Note: the PDK is modified. The flow below ran on ASAP7 with modified .lib files, in which the cells' delays, pin capacitances and power were randomly rescaled. The results are therefore not those of the original ASAP7. The other PDK files (.lef, .gds, wire RC) are unchanged.

$ cat config.mk
export PLATFORM = asap7
export DESIGN_NAME = button_event_gen
export DESIGN_NICKNAME = d
export VERILOG_FILES = /design/src/rtl/button_event_gen.sv
export SDC_FILE = /design/constraint.sdc
export NUM_CORES = 1
export LEC_CHECK = 0
export ABC_AREA = 0
export ABC_CLOCK_PERIOD_IN_PS = 780
export BUFFER_PORTS_ARGS = -buffer_cell BUFx2_ASAP7_75t_R
export CORE_AREA = 1.5 1.5 11.3 7.6
export CORNER = WC
export DETAILED_ROUTE_END_ITERATION = 16
export DIE_AREA = 0 0 12.8 9.1
export PLACE_DENSITY = 0.87
export SYNTH_ARGS = -nofsm -noshare
export SYNTH_HDL_FRONTEND = slang
export SYNTH_SLANG_ARGS = --single-unit
export WC_NLDM_LIB_FILES = /design/modified/asap7sc7p5t_AO_RVT_SS_nldm_211120.lib /design/modified/asap7sc7p5t_INVBUF_RVT_SS_nldm_220122.lib /design/modified/asap7sc7p5t_OA_RVT_SS_nldm_211120.lib /design/modified/asap7sc7p5t_SIMPLE_RVT_SS_nldm_211120.lib /design/modified/asap7sc7p5t_SEQ_RVT_SS_nldm_220123.lib
$ cat constraint.sdc
# times in ps, capacitances in fF
create_clock -name clk -period 780 [get_ports clk]
set_clock_uncertainty 20 [all_clocks]
set_input_delay 117 -clock clk [delete_from_list [all_inputs] [get_ports clk]]
set_output_delay 117 -clock clk [all_outputs]
set_load 2 [all_outputs]
$ cat src/rtl/button_event_gen.sv
// Turns a debounced push-button level into single-cycle press/release/long/repeat
// pulses, a held level and a wrapping press counter. All outputs are registered.
module button_event_gen #(
    parameter bit ACTIVE_LOW   = 1'b1,
    parameter int LONG_TICKS   = 25_000_000,
    parameter int REPEAT_TICKS = 5_000_000,
    parameter int CNT_W        = 25
) (
    input  logic       clk,
    input  logic       rst,
    input  logic       btn_level,
    input  logic       repeat_en,
    output logic       press_pulse,
    output logic       release_pulse,
    output logic       long_pulse,
    output logic       repeat_pulse,
    output logic       held,
    output logic [7:0] press_count
);

    typedef enum logic [1:0] {
        IDLE = 2'd0,
        HELD = 2'd1,
        LONG = 2'd2
    } state_t;

    localparam logic [CNT_W-1:0] LONG_TC   = CNT_W'(LONG_TICKS - 1);
    localparam logic [CNT_W-1:0] REPEAT_TC = CNT_W'(REPEAT_TICKS - 1);

    logic             pressed;
    logic             prev_q;
    state_t           state;
    state_t           state_n;
    logic [CNT_W-1:0] cnt;
    logic [CNT_W-1:0] cnt_n;
    logic             press_n;
    logic             release_n;
    logic             long_n;
    logic             repeat_n;
    logic [7:0]       count_n;

    assign pressed = ACTIVE_LOW ? ~btn_level : btn_level;

    always_comb begin
        state_n   = state;
        cnt_n     = cnt;
        press_n   = 1'b0;
        release_n = 1'b0;
        long_n    = 1'b0;
        repeat_n  = 1'b0;
        count_n   = press_count;
        case (state)
            IDLE: begin
                cnt_n = '0;
                if (pressed && !prev_q) begin
                    state_n = HELD;
                    press_n = 1'b1;
                    count_n = press_count + 8'd1;
                end
            end
            // Release is tested first so it wins over a terminal count.
            HELD: begin
                if (!pressed) begin
                    state_n   = IDLE;
                    release_n = 1'b1;
                    cnt_n     = '0;
                end else if (cnt == LONG_TC) begin
                    state_n = LONG;
                    long_n  = 1'b1;
                    cnt_n   = '0;
                end else begin
                    cnt_n = cnt + 1'b1;
                end
            end
            LONG: begin
                if (!pressed) begin
                    state_n   = IDLE;
                    release_n = 1'b1;
                    cnt_n     = '0;
                end else if (!repeat_en) begin
                    cnt_n = '0;
                end else if (cnt == REPEAT_TC) begin
                    repeat_n = 1'b1;
                    cnt_n    = '0;
                end else begin
                    cnt_n = cnt + 1'b1;
                end
            end
            default: begin
                state_n = IDLE;
                cnt_n   = '0;
            end
        endcase
    end

    // prev_q resets high so a button held through reset needs a fresh press.
    always_ff @(posedge clk) begin
        if (rst) begin
            state         <= IDLE;
            cnt           <= '0;
            prev_q        <= 1'b1;
            press_pulse   <= 1'b0;
            release_pulse <= 1'b0;
            long_pulse    <= 1'b0;
            repeat_pulse  <= 1'b0;
            held          <= 1'b0;
            press_count   <= 8'd0;
        end else begin
            state         <= state_n;
            cnt           <= cnt_n;
            prev_q        <= pressed;
            press_pulse   <= press_n;
            release_pulse <= release_n;
            long_pulse    <= long_n;
            repeat_pulse  <= repeat_n;
            held          <= (state_n != IDLE);
            press_count   <= count_n;
        end
    end

endmodule
$ cat asap7_excerpts/config.mk
# From asap7/config.mk (excerpt)
# The design's config.mk overrides what is set with ?=.
export DONT_USE_CELLS          = *x1p*_ASAP7* *xp*_ASAP7*
export DONT_USE_CELLS          += SDF* ICG*
export PLACE_DENSITY ?= 0.60
export MIN_ROUTING_LAYER       ?= M2
export MIN_CLK_ROUTING_LAYER   ?= M4
export MAX_ROUTING_LAYER       ?= M7
$ cat asap7_excerpts/tech.lef
# From asap7/lef/asap7_tech_1x_201209.lef (excerpt)
LAYER M1
  TYPE ROUTING ;
  DIRECTION VERTICAL ;
  PITCH 0.036 ;
  WIDTH 0.018 ;
END M1
LAYER M2
  TYPE ROUTING ;
  DIRECTION HORIZONTAL ;
  WIDTH 0.018 ;
  PITCH 0.045 0.036 ;
END M2
LAYER M3
  TYPE ROUTING ;
  DIRECTION VERTICAL ;
  PITCH 0.036 ;
  WIDTH 0.018 ;
END M3
LAYER M4
  TYPE ROUTING ;
  DIRECTION HORIZONTAL ;
  PITCH 0.048 ;
  WIDTH 0.024 ;
END M4
LAYER M5
  TYPE ROUTING ;
  DIRECTION VERTICAL ;
  PITCH 0.048 ;
  WIDTH 0.024 ;
END M5
LAYER M6
  TYPE ROUTING ;
  DIRECTION HORIZONTAL ;
  PITCH 0.064 ;
  WIDTH 0.032 ;
END M6
LAYER M7
  TYPE ROUTING ;
  DIRECTION VERTICAL ;
  PITCH 0.064 ;
  WIDTH 0.032 ;
  TYPE ROUTING ;
  DIRECTION VERTICAL ;
END M7
# From asap7/lef/asap7sc7p5t_28_R_1x_220121a.lef (excerpt)
SITE asap7sc7p5t
  CLASS CORE ;
  SIZE 0.054 BY 0.270 ;
END asap7sc7p5t
$ cat asap7_excerpts/setRC.tcl
# From asap7/setRC.tcl (excerpt)
# kohm/um and fF/um, for estimates until the routed wires are extracted.
set_layer_rc -layer M2 -resistance 4.62311E-02 -capacitance 1.84542E-01
set_layer_rc -layer M3 -resistance 3.63251E-02 -capacitance 1.53955E-01
set_layer_rc -layer M4 -resistance 2.03083E-02 -capacitance 1.89434E-01
set_layer_rc -layer M5 -resistance 1.93005E-02 -capacitance 1.71593E-01
set_layer_rc -layer M6 -resistance 1.18619E-02 -capacitance 1.76146E-01
set_layer_rc -layer M7 -resistance 1.25311E-02 -capacitance 1.47030E-01
set_wire_rc -signal -resistance 3.23151E-02 -capacitance 1.73323E-01
set_wire_rc -clock -resistance 5.13971E-02 -capacitance 1.44549E-01
$ cat asap7_excerpts/modified/cells.lib
/* Modified .lib (not the original ASAP7 values) */
/* Excerpt of the modified library that the flow read. It holds, for a selection of cell families,
   the type with the most total area after synthesis (run 1). Some cells of the worst setup path
   after synthesis (run 1) are included. Some of that path's arcs have their delay table, with only
   the index points near the path's slews and loads. Where several tables fit an arc's edges, the
   slowest sets its delay; tables that set no delay on this path are left out. The other tables are
   samples, cut to their first index points. All files have the units and conditions of the first.
   Everything else is left out. */
/* /design/modified/asap7sc7p5t_AO_RVT_SS_nldm_211120.lib (modified) */
library (asap7sc7p5t_AO_RVT_SS_nldm_211120) {
  delay_model : table_lookup;
  capacitive_load_unit (1,ff);
  leakage_power_unit : "1pW";
  time_unit : "1ps";
  voltage_unit : "1V";
  input_threshold_pct_fall : 50;
  input_threshold_pct_rise : 50;
  nom_voltage : 0.63;
  output_threshold_pct_fall : 50;
  output_threshold_pct_rise : 50;
  slew_lower_threshold_pct_fall : 10;
  slew_lower_threshold_pct_rise : 10;
  slew_upper_threshold_pct_fall : 90;
  slew_upper_threshold_pct_rise : 90;
  lu_table_template (delay_template_7x7_x1) {
    variable_1 : input_net_transition;
    variable_2 : total_output_net_capacitance;
  }
  cell (AOI21x1_ASAP7_75t_R) {
    area : 0.11664;
    leakage_power () {
      value : 2821.68;
    }
    pin (Y) {
      direction : output;
      function : "(!A1 * !B) + (!A2 * !B)";
      timing () {
        related_pin : "A1";
        timing_sense : negative_unate;
        timing_type : combinational;
        cell_rise (delay_template_7x7_x1) {
          index_1 ("5, 10, 20");
          index_2 ("0.36, 0.72");
          values ( \
            "19.0303, 22.9143", \
            "20.9088, 24.821", \
            "24.4638, 28.567" \
          );
        }
      }
    }
    pin (A1) {
      direction : input;
      capacitance : 0.998566;
    }
    pin (A2) {
      direction : input;
      capacitance : 0.858791;
    }
    pin (B) {
      direction : input;
      capacitance : 1.03436;
    }
  }
}
/* /design/modified/asap7sc7p5t_INVBUF_RVT_SS_nldm_220122.lib (modified) */
library (asap7sc7p5t_INVBUF_RVT_SS_nldm_211120) {
  lu_table_template (delay_template_7x7_x1) {
    variable_1 : input_net_transition;
    variable_2 : total_output_net_capacitance;
  }
  power_lut_template (power_template_7x7_x1) {
    variable_1 : input_transition_time;
    variable_2 : total_output_net_capacitance;
  }
  cell (BUFx2_ASAP7_75t_R) {
    area : 0.0729;
    leakage_power () {
      value : 2960.86;
    }
    pin (Y) {
      direction : output;
      function : "A";
      timing () {
        related_pin : "A";
        timing_sense : positive_unate;
        timing_type : combinational;
        cell_rise (delay_template_7x7_x1) {
          index_1 ("20, 40");
          index_2 ("1.44, 2.88");
          values ( \
            "52.0208, 61.1965", \
            "63.8615, 73.0729" \
          );
        }
      }
      internal_power () {
        related_pin : "A";
        rise_power (power_template_7x7_x1) {
          index_1 ("5, 10, 20");
          index_2 ("1.44, 2.88, 5.76");
          values ( \
            "0.194446, 0.203303, 0.210234", \
            "0.191758, 0.200318, 0.207323", \
            "0.185844, 0.193097, 0.200493" \
          );
        }
      }
    }
    pin (A) {
      direction : input;
      capacitance : 0.45585;
    }
  }
  cell (INVx1_ASAP7_75t_R) {
    area : 0.04374;
    leakage_power () {
      value : 685.943;
    }
    pin (Y) {
      direction : output;
      function : "!A";
      timing () {
        related_pin : "A";
        timing_sense : negative_unate;
        timing_type : combinational;
        cell_rise (delay_template_7x7_x1) {
          index_1 ("5, 10, 20");
          index_2 ("0.72, 1.44");
          values ( \
            "11.5258, 16.963", \
            "13.5784, 19.0531", \
            "17.6436, 23.2334" \
          );
        }
      }
    }
    pin (A) {
      direction : input;
      capacitance : 0.596129;
    }
  }
}
/* /design/modified/asap7sc7p5t_OA_RVT_SS_nldm_211120.lib (modified) */
library (asap7sc7p5t_OA_RVT_SS_nldm_211120) {
  lu_table_template (delay_template_7x7_x1) {
    variable_1 : input_net_transition;
    variable_2 : total_output_net_capacitance;
  }
  power_lut_template (power_template_7x7_x1) {
    variable_1 : input_transition_time;
    variable_2 : total_output_net_capacitance;
  }
  cell (OA211x2_ASAP7_75t_R) {
    area : 0.11664;
    leakage_power () {
      value : 3883.37;
    }
    pin (Y) {
      direction : output;
      function : "(A1 * B * C) + (A2 * B * C)";
      internal_power () {
        related_pin : "C";
        when : "(!A1 * A2 * B)";
        rise_power (power_template_7x7_x1) {
          index_1 ("5, 10");
          index_2 ("1.44, 2.88");
          values ( \
            "0.168719, 0.17314", \
            "0.167925, 0.17236" \
          );
        }
      }
    }
    pin (A1) {
      direction : input;
      capacitance : 0.312237;
    }
    pin (A2) {
      direction : input;
      capacitance : 0.332168;
    }
    pin (B) {
      direction : input;
      capacitance : 0.25181;
    }
    pin (C) {
      direction : input;
      capacitance : 0.258858;
    }
  }
  cell (OA21x2_ASAP7_75t_R) {
    area : 0.10206;
    pin (Y) {
      direction : output;
      function : "(A1 * B) + (A2 * B)";
      timing () {
        related_pin : "B";
        timing_sense : positive_unate;
        timing_type : combinational;
        when : "(A1 * !A2)";
        cell_rise (delay_template_7x7_x1) {
          index_1 ("10, 20, 40, 80");
          index_2 ("1.44, 2.88");
          values ( \
            "49.1031, 57.7771", \
            "52.857, 61.5477", \
            "60.2812, 68.9668", \
            "72.6624, 81.6012" \
          );
        }
      }
    }
    pin (A1) {
      direction : input;
      capacitance : 0.353973;
    }
    pin (A2) {
      direction : input;
      capacitance : 0.374618;
    }
    pin (B) {
      direction : input;
      capacitance : 0.36681;
    }
  }
}
/* /design/modified/asap7sc7p5t_SIMPLE_RVT_SS_nldm_211120.lib (modified) */
library (asap7sc7p5t_SIMPLE_RVT_SS_nldm_211120) {
  lu_table_template (delay_template_7x7_x1) {
    variable_1 : input_net_transition;
    variable_2 : total_output_net_capacitance;
  }
  cell (AND3x1_ASAP7_75t_R) {
    area : 0.08748;
    leakage_power () {
      value : 1643.5;
    }
    pin (Y) {
      direction : output;
      function : "(A * B * C)";
      timing () {
        related_pin : "A";
        timing_sense : positive_unate;
        timing_type : combinational;
        cell_rise (delay_template_7x7_x1) {
          index_1 ("5, 10, 20");
          index_2 ("0.72, 1.44, 2.88");
          values ( \
            "56.6352, 66.938, 84.8118", \
            "58.7731, 69.0151, 86.94", \
            "63.6734, 73.9456, 91.8578" \
          );
        }
      }
    }
    pin (A) {
      direction : input;
      capacitance : 0.427961;
    }
    pin (B) {
      direction : input;
      capacitance : 0.398684;
    }
    pin (C) {
      direction : input;
      capacitance : 0.398068;
    }
  }
  cell (NAND2x1_ASAP7_75t_R) {
    area : 0.08748;
    leakage_power () {
      value : 1101.49;
    }
    pin (Y) {
      direction : output;
      function : "(!A) + (!B)";
      timing () {
        related_pin : "A";
        timing_sense : negative_unate;
        timing_type : combinational;
        cell_rise (delay_template_7x7_x1) {
          index_1 ("5, 10");
          index_2 ("0.72, 1.44");
          values ( \
            "25.5126, 33.6023", \
            "28.3149, 36.4741" \
          );
        }
      }
    }
    pin (A) {
      direction : input;
      capacitance : 0.675176;
    }
    pin (B) {
      direction : input;
      capacitance : 0.674844;
    }
  }
  cell (NOR2x1_ASAP7_75t_R) {
    area : 0.08748;
    leakage_power () {
      value : 1677.14;
    }
    pin (Y) {
      direction : output;
      function : "(!A * !B)";
      timing () {
        related_pin : "A";
        timing_sense : negative_unate;
        timing_type : combinational;
        cell_rise (delay_template_7x7_x1) {
          index_1 ("5, 10, 20");
          index_2 ("0.72, 1.44, 2.88");
          values ( \
            "13.2475, 17.6651, 26.4038", \
            "14.798, 19.2483, 28.023", \
            "17.4821, 21.9657, 30.7938" \
          );
        }
      }
    }
    pin (A) {
      direction : input;
      capacitance : 0.855587;
    }
    pin (B) {
      direction : input;
      capacitance : 0.869645;
    }
  }
  cell (OR3x1_ASAP7_75t_R) {
    area : 0.08748;
    leakage_power () {
      value : 2066.99;
    }
    pin (Y) {
      direction : output;
      function : "(A) + (B) + (C)";
    }
    pin (A) {
      direction : input;
      capacitance : 0.576638;
    }
    pin (B) {
      direction : input;
      capacitance : 0.536448;
    }
    pin (C) {
      direction : input;
      capacitance : 0.536995;
    }
  }
  cell (OR5x1_ASAP7_75t_R) {
    area : 0.11664;
    pin (Y) {
      direction : output;
      function : "(A) + (B) + (C) + (D) + (E)";
      timing () {
        related_pin : "A";
        timing_sense : positive_unate;
        timing_type : combinational;
        cell_fall (delay_template_7x7_x1) {
          index_1 ("40, 80");
          index_2 ("0.72, 1.44, 2.88");
          values ( \
            "92.3021, 102.334, 118.229", \
            "106.138, 116.201, 132.096" \
          );
        }
      }
    }
    pin (A) {
      direction : input;
      capacitance : 0.507211;
    }
    pin (B) {
      direction : input;
      capacitance : 0.456476;
    }
    pin (C) {
      direction : input;
      capacitance : 0.454854;
    }
    pin (D) {
      direction : input;
      capacitance : 0.456198;
    }
    pin (E) {
      direction : input;
      capacitance : 0.495254;
    }
  }
  cell (XOR2x2_ASAP7_75t_R) {
    area : 0.16038;
    leakage_power () {
      value : 5398.11;
    }
    pin (Y) {
      direction : output;
      function : "(A * !B) + (!A * B)";
      timing () {
        related_pin : "B";
        timing_sense : negative_unate;
        timing_type : combinational;
        when : "A";
        cell_rise (delay_template_7x7_x1) {
          index_1 ("40, 80");
          index_2 ("1.44, 2.88");
          values ( \
            "90.4993, 99.5088", \
            "105.455, 114.442" \
          );
        }
      }
    }
    pin (A) {
      direction : input;
      capacitance : 0.677804;
    }
    pin (B) {
      direction : input;
      capacitance : 0.720925;
    }
  }
}
/* /design/modified/asap7sc7p5t_SEQ_RVT_SS_nldm_220123.lib (modified) */
library (asap7sc7p5t_SEQ_RVT_SS_nldm_220123) {
  lu_table_template (delay_template_7x7) {
    variable_1 : input_net_transition;
    variable_2 : total_output_net_capacitance;
  }
  power_lut_template (passive_power_template_7x1) {
    variable_1 : input_transition_time;
  }
  cell (DFFHQNx1_ASAP7_75t_R) {
    area : 0.2916;
    leakage_power () {
      value : 4281.61;
    }
    pin (QN) {
      direction : output;
      function : "IQN";
      timing () {
        related_pin : "CLK";
        timing_sense : non_unate;
        timing_type : rising_edge;
        cell_fall (delay_template_7x7) {
          index_1 ("5, 10");
          index_2 ("0.72, 1.44, 2.88");
          values ( \
            "83.4214, 93.4743, 109.299", \
            "85.615, 95.6627, 111.503" \
          );
        }
      }
    }
    pin (CLK) {
      direction : input;
      capacitance : 0.339445;
      internal_power () {
        when : "(!D * !QN)";
        fall_power (passive_power_template_7x1) {
          index_1 ("5, 10");
          values ( \
            "0.424224, 0.422247" \
          );
        }
      }
    }
    pin (D) {
      direction : input;
      capacitance : 0.398792;
    }
    ff (IQN,IQNN) {
      clocked_on : "CLK";
      next_state : "!D";
    }
  }
}
# results with the modified .lib
# Word-level counts from Yosys, hierarchy flattened
# Cells that the tools add are included.
dict set report totals {
  input_bits 4
  elab_cells 46
  ff_bits 41
}
dict set report op_classes {
  n_reduce_logical 10
  bitwise 6
  addsub 2
  mux 15
  n_eq_ne 4
}
# cell n
set ops {}
lappend ops {{$mux 25} 5}
lappend ops {{$pmux 25 s2} 1}
lappend ops {{$add 25x1->25 const B} 1}
lappend ops {{$eq 25x23->1 const B} 1}
lappend ops {{$eq 25x25->1 const B} 1}
lappend ops {{$add 8x1->8 const B} 1}
lappend ops {{$mux 2} 4}
lappend ops {{$not 1->1} 6}
lappend ops {{$pmux 2 s3} 1}
lappend ops {{$reduce_or 2->1} 3}
lappend ops {{$mux 1} 4}
lappend ops {{$reduce_or 4->1} 1}
lappend ops {{$reduce_or 3->1} 1}
lappend ops {{$eq 2x1->1 const B} 1}
lappend ops {{$eq 2x2->1 const B} 1}
lappend ops {{$logic_not 2->1} 1}
lappend ops {{$reduce_and 2->1} 1}
lappend ops {{$reduce_bool 2->1} 1}
lappend ops {{$logic_and 1x1->1} 1}
lappend ops {{$logic_not 1->1} 1}

# Depth between registers and ports, before layout
# Gate-level depths: netlist (run 1).
dict set report depth {
  depth_word 5
  ltp_mapped 8
  ltp_nobuf 5
}

# Worst setup path before layout (run 1)
# No wires, ideal clock.
dict set report synth_path {
  path_kind {register to register}
  from {register cnt[0]}
  to {register cnt[18]}
  path_slack_ps 4.1
  period_less_slack_ps 775.9
  t_arrival_ps 720.5
  stages_incl_launch_ff 9
  path_buffers 3
  path_cell_list {DFFHQNx1 > OR5x1 > BUFx6f > OR4x1 > BUFx6f > OR4x1 > XOR2x2 > OA21x2 > BUFx2}
}
dict set report synth_between {
  elab_chain_cells 5
}
# element line
set synth_lines {}
lappend synth_lines {{from (decl)} 34} ;# logic [CNT_W-1:0] cnt;
lappend synth_lines {{from (signal assigned)} 110} ;# cnt <= cnt_n;
lappend synth_lines {{$add 25x1->25 or $eq 25x23->1 (tied branches)} {72, 86, 82}}
lappend synth_lines {{$mux 25} 82} ;# end else if (cnt == REPEAT_TC) begin
lappend synth_lines {{$mux 25} 80} ;# end else if (!repeat_en) begin
lappend synth_lines {{$mux 25} 76} ;# if (!pressed) begin
lappend synth_lines {{$pmux 25 s2 (*)} 52} ;# case (state)
# Every way passes the cells marked *; elsewhere a longest branch is shown, timed or not.
# A chain may end at the register's enable or synchronous reset.

# Final worst setup path (run 1)
dict set report layout_path {
  from {register cnt[21]}
  to {register cnt[19]}
}
dict set report layout_between {
  elab_chain_cells 5
}
# element line
set layout_lines {}
lappend layout_lines {{$eq 25x23->1} 82}
lappend layout_lines {{$mux 25} 82}
lappend layout_lines {{$mux 25} 80}
lappend layout_lines {{$mux 25} 76}
lappend layout_lines {{$pmux 25 s2 (*)} 52}
# Marked as above.

# Use of the excerpt's cells after synthesis (run 1)
# cell_type n area_um2
set synth_cells_by_type {}
lappend synth_cells_by_type {DFFHQNx1 41 11.956}
lappend synth_cells_by_type {BUFx2 35 2.552}
lappend synth_cells_by_type {OA211x2 16 1.866}
lappend synth_cells_by_type {OA21x2 13 1.327}
lappend synth_cells_by_type {XOR2x2 7 1.123}
lappend synth_cells_by_type {OR3x1 11 0.962}
lappend synth_cells_by_type {INVx1 20 0.875}
lappend synth_cells_by_type {NAND2x1 10 0.875}
lappend synth_cells_by_type {AND3x1 9 0.787}
lappend synth_cells_by_type {OR5x1 5 0.583}
lappend synth_cells_by_type {NOR2x1 6 0.525}
lappend synth_cells_by_type {AOI21x1 2 0.233}
lappend synth_cells_by_type {{other types (14)} 58 6.503}
lappend synth_cells_by_type {total 233 30.166}

# Slew, load and delay along the worst setup path after synthesis (run 1)
# No wires, ideal clock.
dict set report synth_path_start {
  path_kind {register to register}
  launch_clock_arrival_ps 0.0
}
# cell_type pins edges in_slew_ps output_load_fF cell_delay_ps out_arrival_ps
set synth_path_arcs {}
lappend synth_path_arcs {DFFHQNx1 {CLK -> QN} {rise -> fall} 0.0 2.82 106.5 106.5}
lappend synth_path_arcs {OR5x1 {A -> Y} {fall -> fall} 65.8 1.01 105.2 211.7}
lappend synth_path_arcs {BUFx6f {A -> Y} {fall -> fall} 42.3 5.91 69.3 281.1}
lappend synth_path_arcs {OR4x1 {A -> Y} {fall -> fall} 31.3 1.01 81.8 362.9}
lappend synth_path_arcs {BUFx6f {A -> Y} {fall -> fall} 36.1 5.22 64.6 427.5}
lappend synth_path_arcs {OR4x1 {D -> Y} {fall -> fall} 29.0 2.68 108.1 535.6}
lappend synth_path_arcs {XOR2x2 {B -> Y} {fall -> rise} 61.1 0.37 91.7 627.3}
lappend synth_path_arcs {OA21x2 {B -> Y} {rise -> rise} 21.5 0.46 47.5 674.8}
lappend synth_path_arcs {BUFx2 {A -> Y} {rise -> rise} 20.6 0.40 45.8 720.5}
dict set report synth_path_end {
  t_arrival_ps 720.5
  required_time_ps 724.6
  path_slack_ps 4.1
}

# results with the modified .lib
==> results_dict.tcl, run 1 <==
set metrics [dict create \
    worst_setup_hold_path_clk_slew_ps 90 \
    syn_nets 237 \
    synth_seq_cells 41 \
    critPathCaptureType "flip-flop" \
    htreeDepth 2 \
    start_kind "flip-flop" \
    insertion_delay_ps 141 \
    initial_core_util_pct 52.0 \
    track_usage_pct 5.02 \
    grt_pass1_vias 1644 \
    syn_inst 233 \
    synth.yosys.seq_area_share_pct 39.6 \
    netlist_area_sq_um 30.2 \
    relSlewSlack_pct 39.1 \
    leakage_nw 612 \
    tns_ps 0 \
    initialDrtViolationCount 67 \
    antenna_left 0 \
    clockBufferDepth 2 \
    ys_warn_count 1 \
    r2r-start "cnt[21]$_SDFF_PP0_" \
    layout.cells.non_filler 266 \
    crit_fanout 26 \
    rows 22 \
    synth_area_leader_cell "DFFHQNx1" \
    layout_commonest_cell "DFFHQNx1" \
    grt_max_degree 27 \
    chipHeight_um 9.10 \
    wire_per_inst_um 1.73 \
    die-area_sq_um 116 \
    grt_pass1_wl_um 769 \
    vias 1813 \
    tightest_slew_ps 195 \
    status "finished clean" \
    area_delta_synth_final_pct 1.06 \
    die_w_um 12.8 \
    hp-class "input port to flip-flop" \
    avgSynthCellArea_sq_um 0.129 \
    drc 0 \
    rsz0062_at_grt "no" \
    largest_register "cnt" \
    placed_cells 256 \
    drt_wl_total_um 460 \
    synth_area_leaders "DFFHQNx1 (40%), BUFx2 (8.5%), OA211x2 (6.2%)" \
    period_minus_slack_ps 746 \
    core_sq_um 58.1 \
    cts_root_buf "BUFx2" \
    grt_overflow_total 0 \
    finalHoldViolations 0 \
    final-setup-viol-count 0 \
    num_io_pins 17 \
    gp_congestion 0.551 \
    crit_start "cnt[21]$_SDFF_PP0_" \
    finalMaxSlewViolations 0 \
    diodes 0 \
    clock_sinks 41 \
    largest_reg_flops 25 \
    maxCapViolCount 0 \
    vias_per_cell 6.82 \
    ys_types 26 \
    p_per_area_nw_per_um2 2500 \
    cts_buffers 5 \
    vdd_drop_max_uv 1200 \
    hold_start "rst" \
    critPathRequiredTime_ps 898 \
    final_cell_mix "DFFHQNx1 (41), BUFx2 (23), INVx1 (20), OA211x2 (16)" \
    utilization_pct 52.5 \
    dp_hpwl_um 339 \
    fmax_ghz 1.34 \
    cts_tree "built" \
    cts_setup_buffers 0 \
    io_buffers 16 \
    fillers 273 \
    worstPathArrival_ps 864 \
    synth.top_cell.area_share_pct 39.6 \
    reg.largest.list "cnt: 25 flops, press_count: 8 flops, state: 2 flops" \
    finalCritPeriodShare_pct 95.6 \
    layout-drive-gt1-share_pct 41.4 \
    first_pass_iters 3 \
    fin_nets 225 \
    path_class "flip-flop to flip-flop" \
]
power breakdown:
group	switching, mW	total [mW]	internal, mW
Sequential	0.000261	0.0466	0.0462
Clock	0.0130	0.0269	0.0138
Combinational	0.00112	0.00279	0.00121
repair_timing:
action | CTS | global route
gates resized for setup | 0 | 0
hold buffers | 2 | 0
endpoints found under the hold margin | 2 | 0
critical path, cell delays in order, from the launching register on:
cell,delay [ps]
DFFHQNx1,140
OR4x1,112
OR5x1,108
OR4x2,115
AND3x2,125
OA211x2,119
metrics by stage:
step	hold WS, ps	power, mW	area (sq um)	setup WS [ps]
after floorplan	90.1	0.0504	30.2	4.07
after global placement	106	0.0510	29.7	59.3
after detailed placement	113	0.0510	29.7	55.2
after CTS	29.3	0.0764	30.5	38.8
after global routing	25.0	0.0782	30.5	11.9
final	31.1	0.0763	30.5	34.0
cells by family after synthesis:
logic type / after synthesis / synth area share (%)
AND/OR/NAND/NOR: 75 / 24.0
buffers and inverters: 62 / 14.2
AO/OA/AOI/OAI: 44 / 16.4
flip-flops: 41 / 39.6
XOR/XNOR: 11 / 5.85
final cells by class:
| type | instances | area [sq um] | share of cell area [%] |
|---|---|---|---|
| well taps | 44 | 1.28 | 4.21 |
| repair buffers | 23 | 1.75 | 5.74 |
| inverters | 20 | 0.875 | 2.87 |
| multi-input cells | 130 | 13.9 | 45.7 |
| clock inverters | 2 | 0.117 | 0.383 |
| flip-flops and latches | 41 | 12.0 | 39.2 |
| clock buffers | 6 | 0.569 | 1.87 |
synth_stat cells (all sizes together):
library cell,instances
OR4,8
NOR3,2
INV,20
DFFHQN,41
AOI21,2
AND2,6
XNOR2,4
NAND3,1
NOR2,6
OA211,16
OR2,9
OAI21,13
NAND2,10
BUF,42
AND4,3
OA21,13
AND3,10
XOR2,7
OR5,5
OR3,15
per-layer routing:
layer	vias to the layer above	wire, um	global-route usage [%]
M4	15	28	1.49
M5	0	17	1.64
M6	0	0	0
M3	67	197	8.39
M2	994	217	13.0
M7	-	0	0
M1	737	-	-
final timing paths:
check                                 to  slack, ps  cells after the start
setup / recovery      cnt[19]$_SDFF_PP0_         34                      5
hold / removal    press_pulse$_SDFF_PP0_         31                      3
hold reg to reg          held$_SDFF_PP0_        112                      1
setup reg to reg      cnt[19]$_SDFF_PP0_         34                      5
Note: power is estimated with default switching activity, not from simulation.
==> inputs of run 2 (changes only) <==
- CORE_AREA: 1.5 1.5 11.3 7.6 -> 1.5 1.5 11.7 7.9
- DIE_AREA: 0 0 12.8 9.1 -> 0 0 13.2 9.4
- MAX_ROUTING_LAYER: unset -> M5
- PLACE_DENSITY: 0.87 -> 0.82
# results with the modified .lib
==> run 2 against run 1 <==
Flip-flop and latch count unchanged. Combinational power down 1%. Critical path depth unchanged. Count of clock-buffer cells in the layout up 1. Setup slack better by 8.7 ps. Hold slack better by 2.9 ps. Design area up 0.43%. Register-to-register slack better by 9 ps. Non-clock buffer count up 1. Via count down 4.0%. Total power down 1.3%. Fmax up 1.2%.
==> results_dict.tcl, run 2 (synthesis gave the netlist of run 1 again) <==
set metrics [dict create \
    dp_hpwl_um 324 \
    worst_setup_hold_path_clk_slew_ps 82 \
    fin_nets 226 \
    wire_per_inst_um 1.60 \
    critPathRequiredTime_ps 898 \
    p_per_area_nw_per_um2 2460 \
    cts-resized-gates 0 \
    initial_core_util_pct 47.8 \
    largest_register "cnt" \
    gp_congestion 0.580 \
    hp-class "input port to flip-flop" \
    multiInputGateArea_sq_um 13.9 \
    design_area_sq_um 30.6 \
    slowest_delay_ps 142 \
    drt_wl_total_um 431 \
    reg.largest.list "cnt: 25 flops, press_count: 8 flops, state: 2 flops" \
    critPathCaptureType "flip-flop" \
    die-area_sq_um 124 \
    finalCritPeriodShare_pct 94.5 \
    start_kind "flip-flop" \
    first_pass_iters 3 \
    clockBufferDepth 2 \
    fmax_ghz 1.36 \
    insertion_delay_ps 139 \
    leakage_nw 615 \
    tightest_slew_ps 186 \
    cts_buffers 5 \
    htreeDepth 2 \
    layout-drive-gt1-share_pct 41.7 \
    antenna_left 0 \
    rows 23 \
    vias 1740 \
    drc 0 \
    final-setup-viol-count 0 \
    register_area_sq_um 12.0 \
    area_delta_synth_final_pct 1.50 \
    power_frac_clock_pct 34.5 \
    grt_pass1_wl_um 709 \
    combPwrFrac_pct 3.7 \
    vias_per_cell 6.47 \
    path_class "flip-flop to flip-flop" \
    grt_pass1_vias 1539 \
    cts_tree "built" \
    finalHoldViolations 0 \
    num_io_pins 17 \
    crit_fanout 26 \
    chipHeight_um 9.40 \
    rsz0062_at_grt "no" \
    timing.hold.ws_ps 33.9 \
    dpl-instance-area_sq_um 29.8 \
    cts_root_buf "BUFx2" \
    initialDrtViolationCount 53 \
    path_cells "OR4x1, OR5x1, OR4x2, AND3x2, OA211x2" \
    switching_power_mw 0.0136 \
    tns_ps 0 \
    relSlewSlack_pct 41.8 \
    status "finished clean" \
    worstPathArrival_ps 855 \
    p_int_mw 0.0610 \
    fillers 282 \
    core_sq_um 63.0 \
    die_w_um 13.2 \
    grt_overflow_total 0 \
    diodes 0 \
    slowest_stage "DFFHQNx1" \
    maxCapViolCount 0 \
    clock_sinks 41 \
    layout_commonest_cell "DFFHQNx1" \
    track_usage_pct 5.62 \
    period_minus_slack_ps 737 \
    largest_reg_flops 25 \
    finalMaxSlewViolations 0 \
    final_cell_mix "DFFHQNx1 (41), BUFx2 (24), INVx1 (20), OA211x2 (16)" \
    grt_max_degree 27 \
    swShare_pct 18.1 \
    vdd_drop_max_uv 1380 \
    io_buffers 16 \
    p_seq_share_pct 61.9 \
]
## run 2: cell types whose count changed in the layout (fill, tap and decap cells not counted), sizes merged
cell,delta
BUF,+2
INV,-1
## run 2: metal layers
| metal | vias to the layer above | GRT usage (%) | wire, um |
|---|---|---|---|
| M1 | 739 | - | - |
| M2 | 912 | 11.4 | 215 |
| M3 | 68 | 6.49 | 169 |
| M4 | 21 | 1.29 | 23 |
| M5 | 0 | 2.19 | 22 |
| M6 | 0 | - | 0 |
| M7 | - | - | 0 |
## run 2: final timing paths
| kind | cells after the start | slack (ps) | endpoint | startpoint |
|---|---|---|---|---|
| setup / recovery | 5 | 43 | cnt[14]$_SDFF_PP0_ | cnt[20]$_SDFF_PP0_ |
| hold / removal | 3 | 34 | press_pulse$_SDFF_PP0_ | rst |
| setup reg to reg | 5 | 43 | cnt[14]$_SDFF_PP0_ | cnt[20]$_SDFF_PP0_ |
| hold reg to reg | 1 | 112 | held$_SDFF_PP0_ | prev_q$_SDFF_PP1_ |
## run 2: final cells by class
cell class	instances	share of cell area, %
sequential	41	39.0
clock inverter	1	0.190
clock buffer	7	2.00
inverter	20	2.86
multi-input combinational	130	45.5
timing repair buffer	24	6.00
tap	46	4.38
## run 2: worst max-delay path, delay by kind of cell (launching register included)
kind,cells,cell delay [ps]
and+or+nand+nor,4,453
DFF,1,142
AOI/OAI and AO/OA,1,117
## run 2: power groups by stage
stage | Sequential [mW] | Clock (mW) | Combinational, mW
after floorplan | 0.0484 | 0 | 0.00201
after detailed placement | 0.0484 | 0 | 0.00258
final | 0.0466 | 0.0259 | 0.00275
after CTS | 0.0466 | 0.0264 | 0.00276
after global placement | 0.0484 | 0 | 0.00257
after global routing | 0.0467 | 0.0278 | 0.00288
## run 2: through the flow
step	std cells	total power, mW	setup slack, ps	utilization [%]
6_report	269	0.0753	42.7	48.6
5_1_grt	269	0.0773	19.1	48.6
4_1_cts	269	0.0757	41.5	48.6
3_3_place_gp	259	0.0510	72.7	47.3
3_5_place_dp	259	0.0510	59.7	47.3
2_1_floorplan	233	0.0504	4.07	-
## run 2: repair_timing
action                    in CTS  in global routing
hold endpoints to repair       2                  0
setup buffers                  0                  0
hold buffers                   2                  0
==> inputs of run 3 (changes only) <==
==> constraint.sdc (replaced) <==
# times in ps, capacitances in fF
create_clock -name clk -period 780 [get_ports clk]
set_clock_uncertainty 20 [all_clocks]
set_input_delay 0 -clock clk [delete_from_list [all_inputs] [get_ports clk]]
set_output_delay 0 -clock clk [all_outputs]
set_load 2 [all_outputs]
# results with the modified .lib
==> run 3 against run 2 <==
Sequential share of layout area shrank 0.55 points. Total power increased by 0.64%. Design area rose by 1.4%. Count of clock-buffer cells in the layout stayed put. Die area did not move. Hold slack got worse by 23 ps. Global-route usage is 0.11 points higher. Flip-flop and latch count is the same. Non-clock buffer count is 6 higher. Via count is 3.9% higher. Register-to-register slack lost 3 ps. Final cell count up 2.2%. Largest cell class unchanged.
==> results_dict.tcl, run 3 (synthesis gave the netlist of run 1 again) <==
set metrics [dict create \
    relSlewSlack_pct 40.8 \
    dpl-instance-area_sq_um 29.8 \
    swShare_pct 18.1 \
    final_cell_mix "DFFHQNx1 (41), BUFx2 (30), INVx1 (20), OA211x2 (16)" \
    diodes 0 \
    cts_setup_buffers 0 \
    tightest_slew_ps 189 \
    path_cells "OR4x1, OR5x1, OR4x2, AND3x2, OA211x2" \
    reg.largest.list "cnt: 25 flops, press_count: 8 flops, state: 2 flops" \
    slowest_stage "DFFHQNx1" \
    antenna_left 0 \
    gp_congestion 0.580 \
    p_per_area_nw_per_um2 2440 \
    vias 1808 \
    critPathRequiredTime_ps 898 \
    grt_pass1_vias 1587 \
    layout-drive-gt1-share_pct 43.2 \
    largest_reg_flops 25 \
    utilization_pct 49.3 \
    path_class "flip-flop to flip-flop" \
    cts-resized-gates 0 \
    cts_buffers 5 \
    clockBufferDepth 2 \
    finalCritPeriodShare_pct 94.9 \
    fin_nets 232 \
    first_pass_iters 2 \
    fillers 279 \
    area_delta_synth_final_pct 2.95 \
    finalHoldViolations 0 \
    io_buffers 16 \
    combPwrFrac_pct 4.3 \
    grt_pass1_wl_um 725 \
    grt_max_degree 27 \
    insertion_delay_ps 140 \
    design_area_sq_um 31.1 \
    wire_per_inst_um 1.59 \
    cts_tree "built" \
    track_usage_pct 5.73 \
    clock_sinks 41 \
    status "finished clean" \
    crit_buf_inv 0 \
    critPathCaptureType "flip-flop" \
    drt_wl_total_um 438 \
    leakage_nw 626 \
    slowest_delay_ps 142 \
    crit_fanout 26 \
    timing.hold.ws_ps 11.2 \
    power_frac_clock_pct 34.2 \
    grt_overflow_total 0 \
    rsz0062_at_grt "no" \
    tns_ps 0 \
    initialDrtViolationCount 33 \
    cts_root_buf "BUFx2" \
    placed_cells 259 \
    num_io_pins 17 \
    htreeDepth 2 \
    layout_commonest_cell "DFFHQNx1" \
    final-setup-viol-count 0 \
    die-area_sq_um 124 \
    layout.cells.non_filler 275 \
    dp_hpwl_um 324 \
    fmax_ghz 1.35 \
    switching_power_mw 0.0137 \
    vdd_drop_max_uv 1380 \
    p_seq_share_pct 61.5 \
    maxCapViolCount 0 \
    start_kind "flip-flop" \
    worstPathArrival_ps 858 \
    vias_per_cell 6.57 \
    rows 23 \
    drc 0 \
    chipHeight_um 9.40 \
    hp-class "input port to flip-flop" \
    p_int_mw 0.0614 \
    largest_register "cnt" \
    core_sq_um 63.0 \
    die_w_um 13.2 \
    worst_setup_hold_path_clk_slew_ps 82 \
    period_minus_slack_ps 740 \
    path_delay_family "simple AND/OR/NAND/NOR gates" \
    initial_core_util_pct 47.8 \
    finalMaxSlewViolations 0 \
]
[run 3: power groups by stage]
stage	logic [mW]	clock network [mW]	registers, mW
global route	0.00338	0.0278	0.0467
finish	0.00324	0.0259	0.0466
CTS	0.00323	0.0264	0.0466
global placement	0.00257	0	0.0484
floorplan	0.00201	0	0.0484
detailed placement	0.00258	0	0.0484
[run 3: final timing paths]
| check | from | end | slack, ps | cells after the start |
|---|---|---|---|---|
| setup / recovery | cnt[20]$_SDFF_PP0_ | cnt[14]$_SDFF_PP0_ | 40 | 5 |
| hold / removal | rst | state[1]$_SDFF_PP0_ | 11 | 5 |
| setup reg to reg | cnt[20]$_SDFF_PP0_ | cnt[14]$_SDFF_PP0_ | 40 | 5 |
| hold reg to reg | prev_q$_SDFF_PP1_ | held$_SDFF_PP0_ | 112 | 1 |
[run 3: tightest hold or removal path, cell delays in order]
cell and delay [ps]:
BUFx2 33, BUFx2 49, BUFx2 59, NOR2x1 25
OA21x2 45
[run 3: layer usage]
metal / vias up / routed length, um / global-route usage, %
M1: 751 / - / -
M2: 949 / 213 / 11.6
M3: 85 / 174 / 6.79
M4: 23 / 28 / 1.32
M5: 0 / 21 / 2.09
M6: 0 / 0 / -
M7: - / 0 / -
[run 3: per-stage QoR]
| stage | power (mW) | setup slack (ps) |
|---|---|---|
| 3_3_place_gp | 0.0510 | 72.7 |
| 4_1_cts | 0.0762 | 41.5 |
| 5_1_grt | 0.0778 | 19.1 |
| 3_5_place_dp | 0.0510 | 59.7 |
| 2_1_floorplan | 0.0504 | 4.07 |
| 6_report | 0.0758 | 40.0 |
[run 3: cell type report]
type	count	area (sq um)	area share, %
multi-input combinational	130	13.9	44.9
sequential	41	12.0	38.5
timing repair buffer	30	2.27	7.32
tap	46	1.34	4.32
inverter	20	0.875	2.82
clock buffer	7	0.612	1.97
clock inverter	1	0.0583	0.188
[run 3: what timing repair did]
item                                    4_1_cts  5_1_grt
endpoints found under the hold margin        16        0
hold buffers                                  8        0
endpoints found under the setup margin        0        0
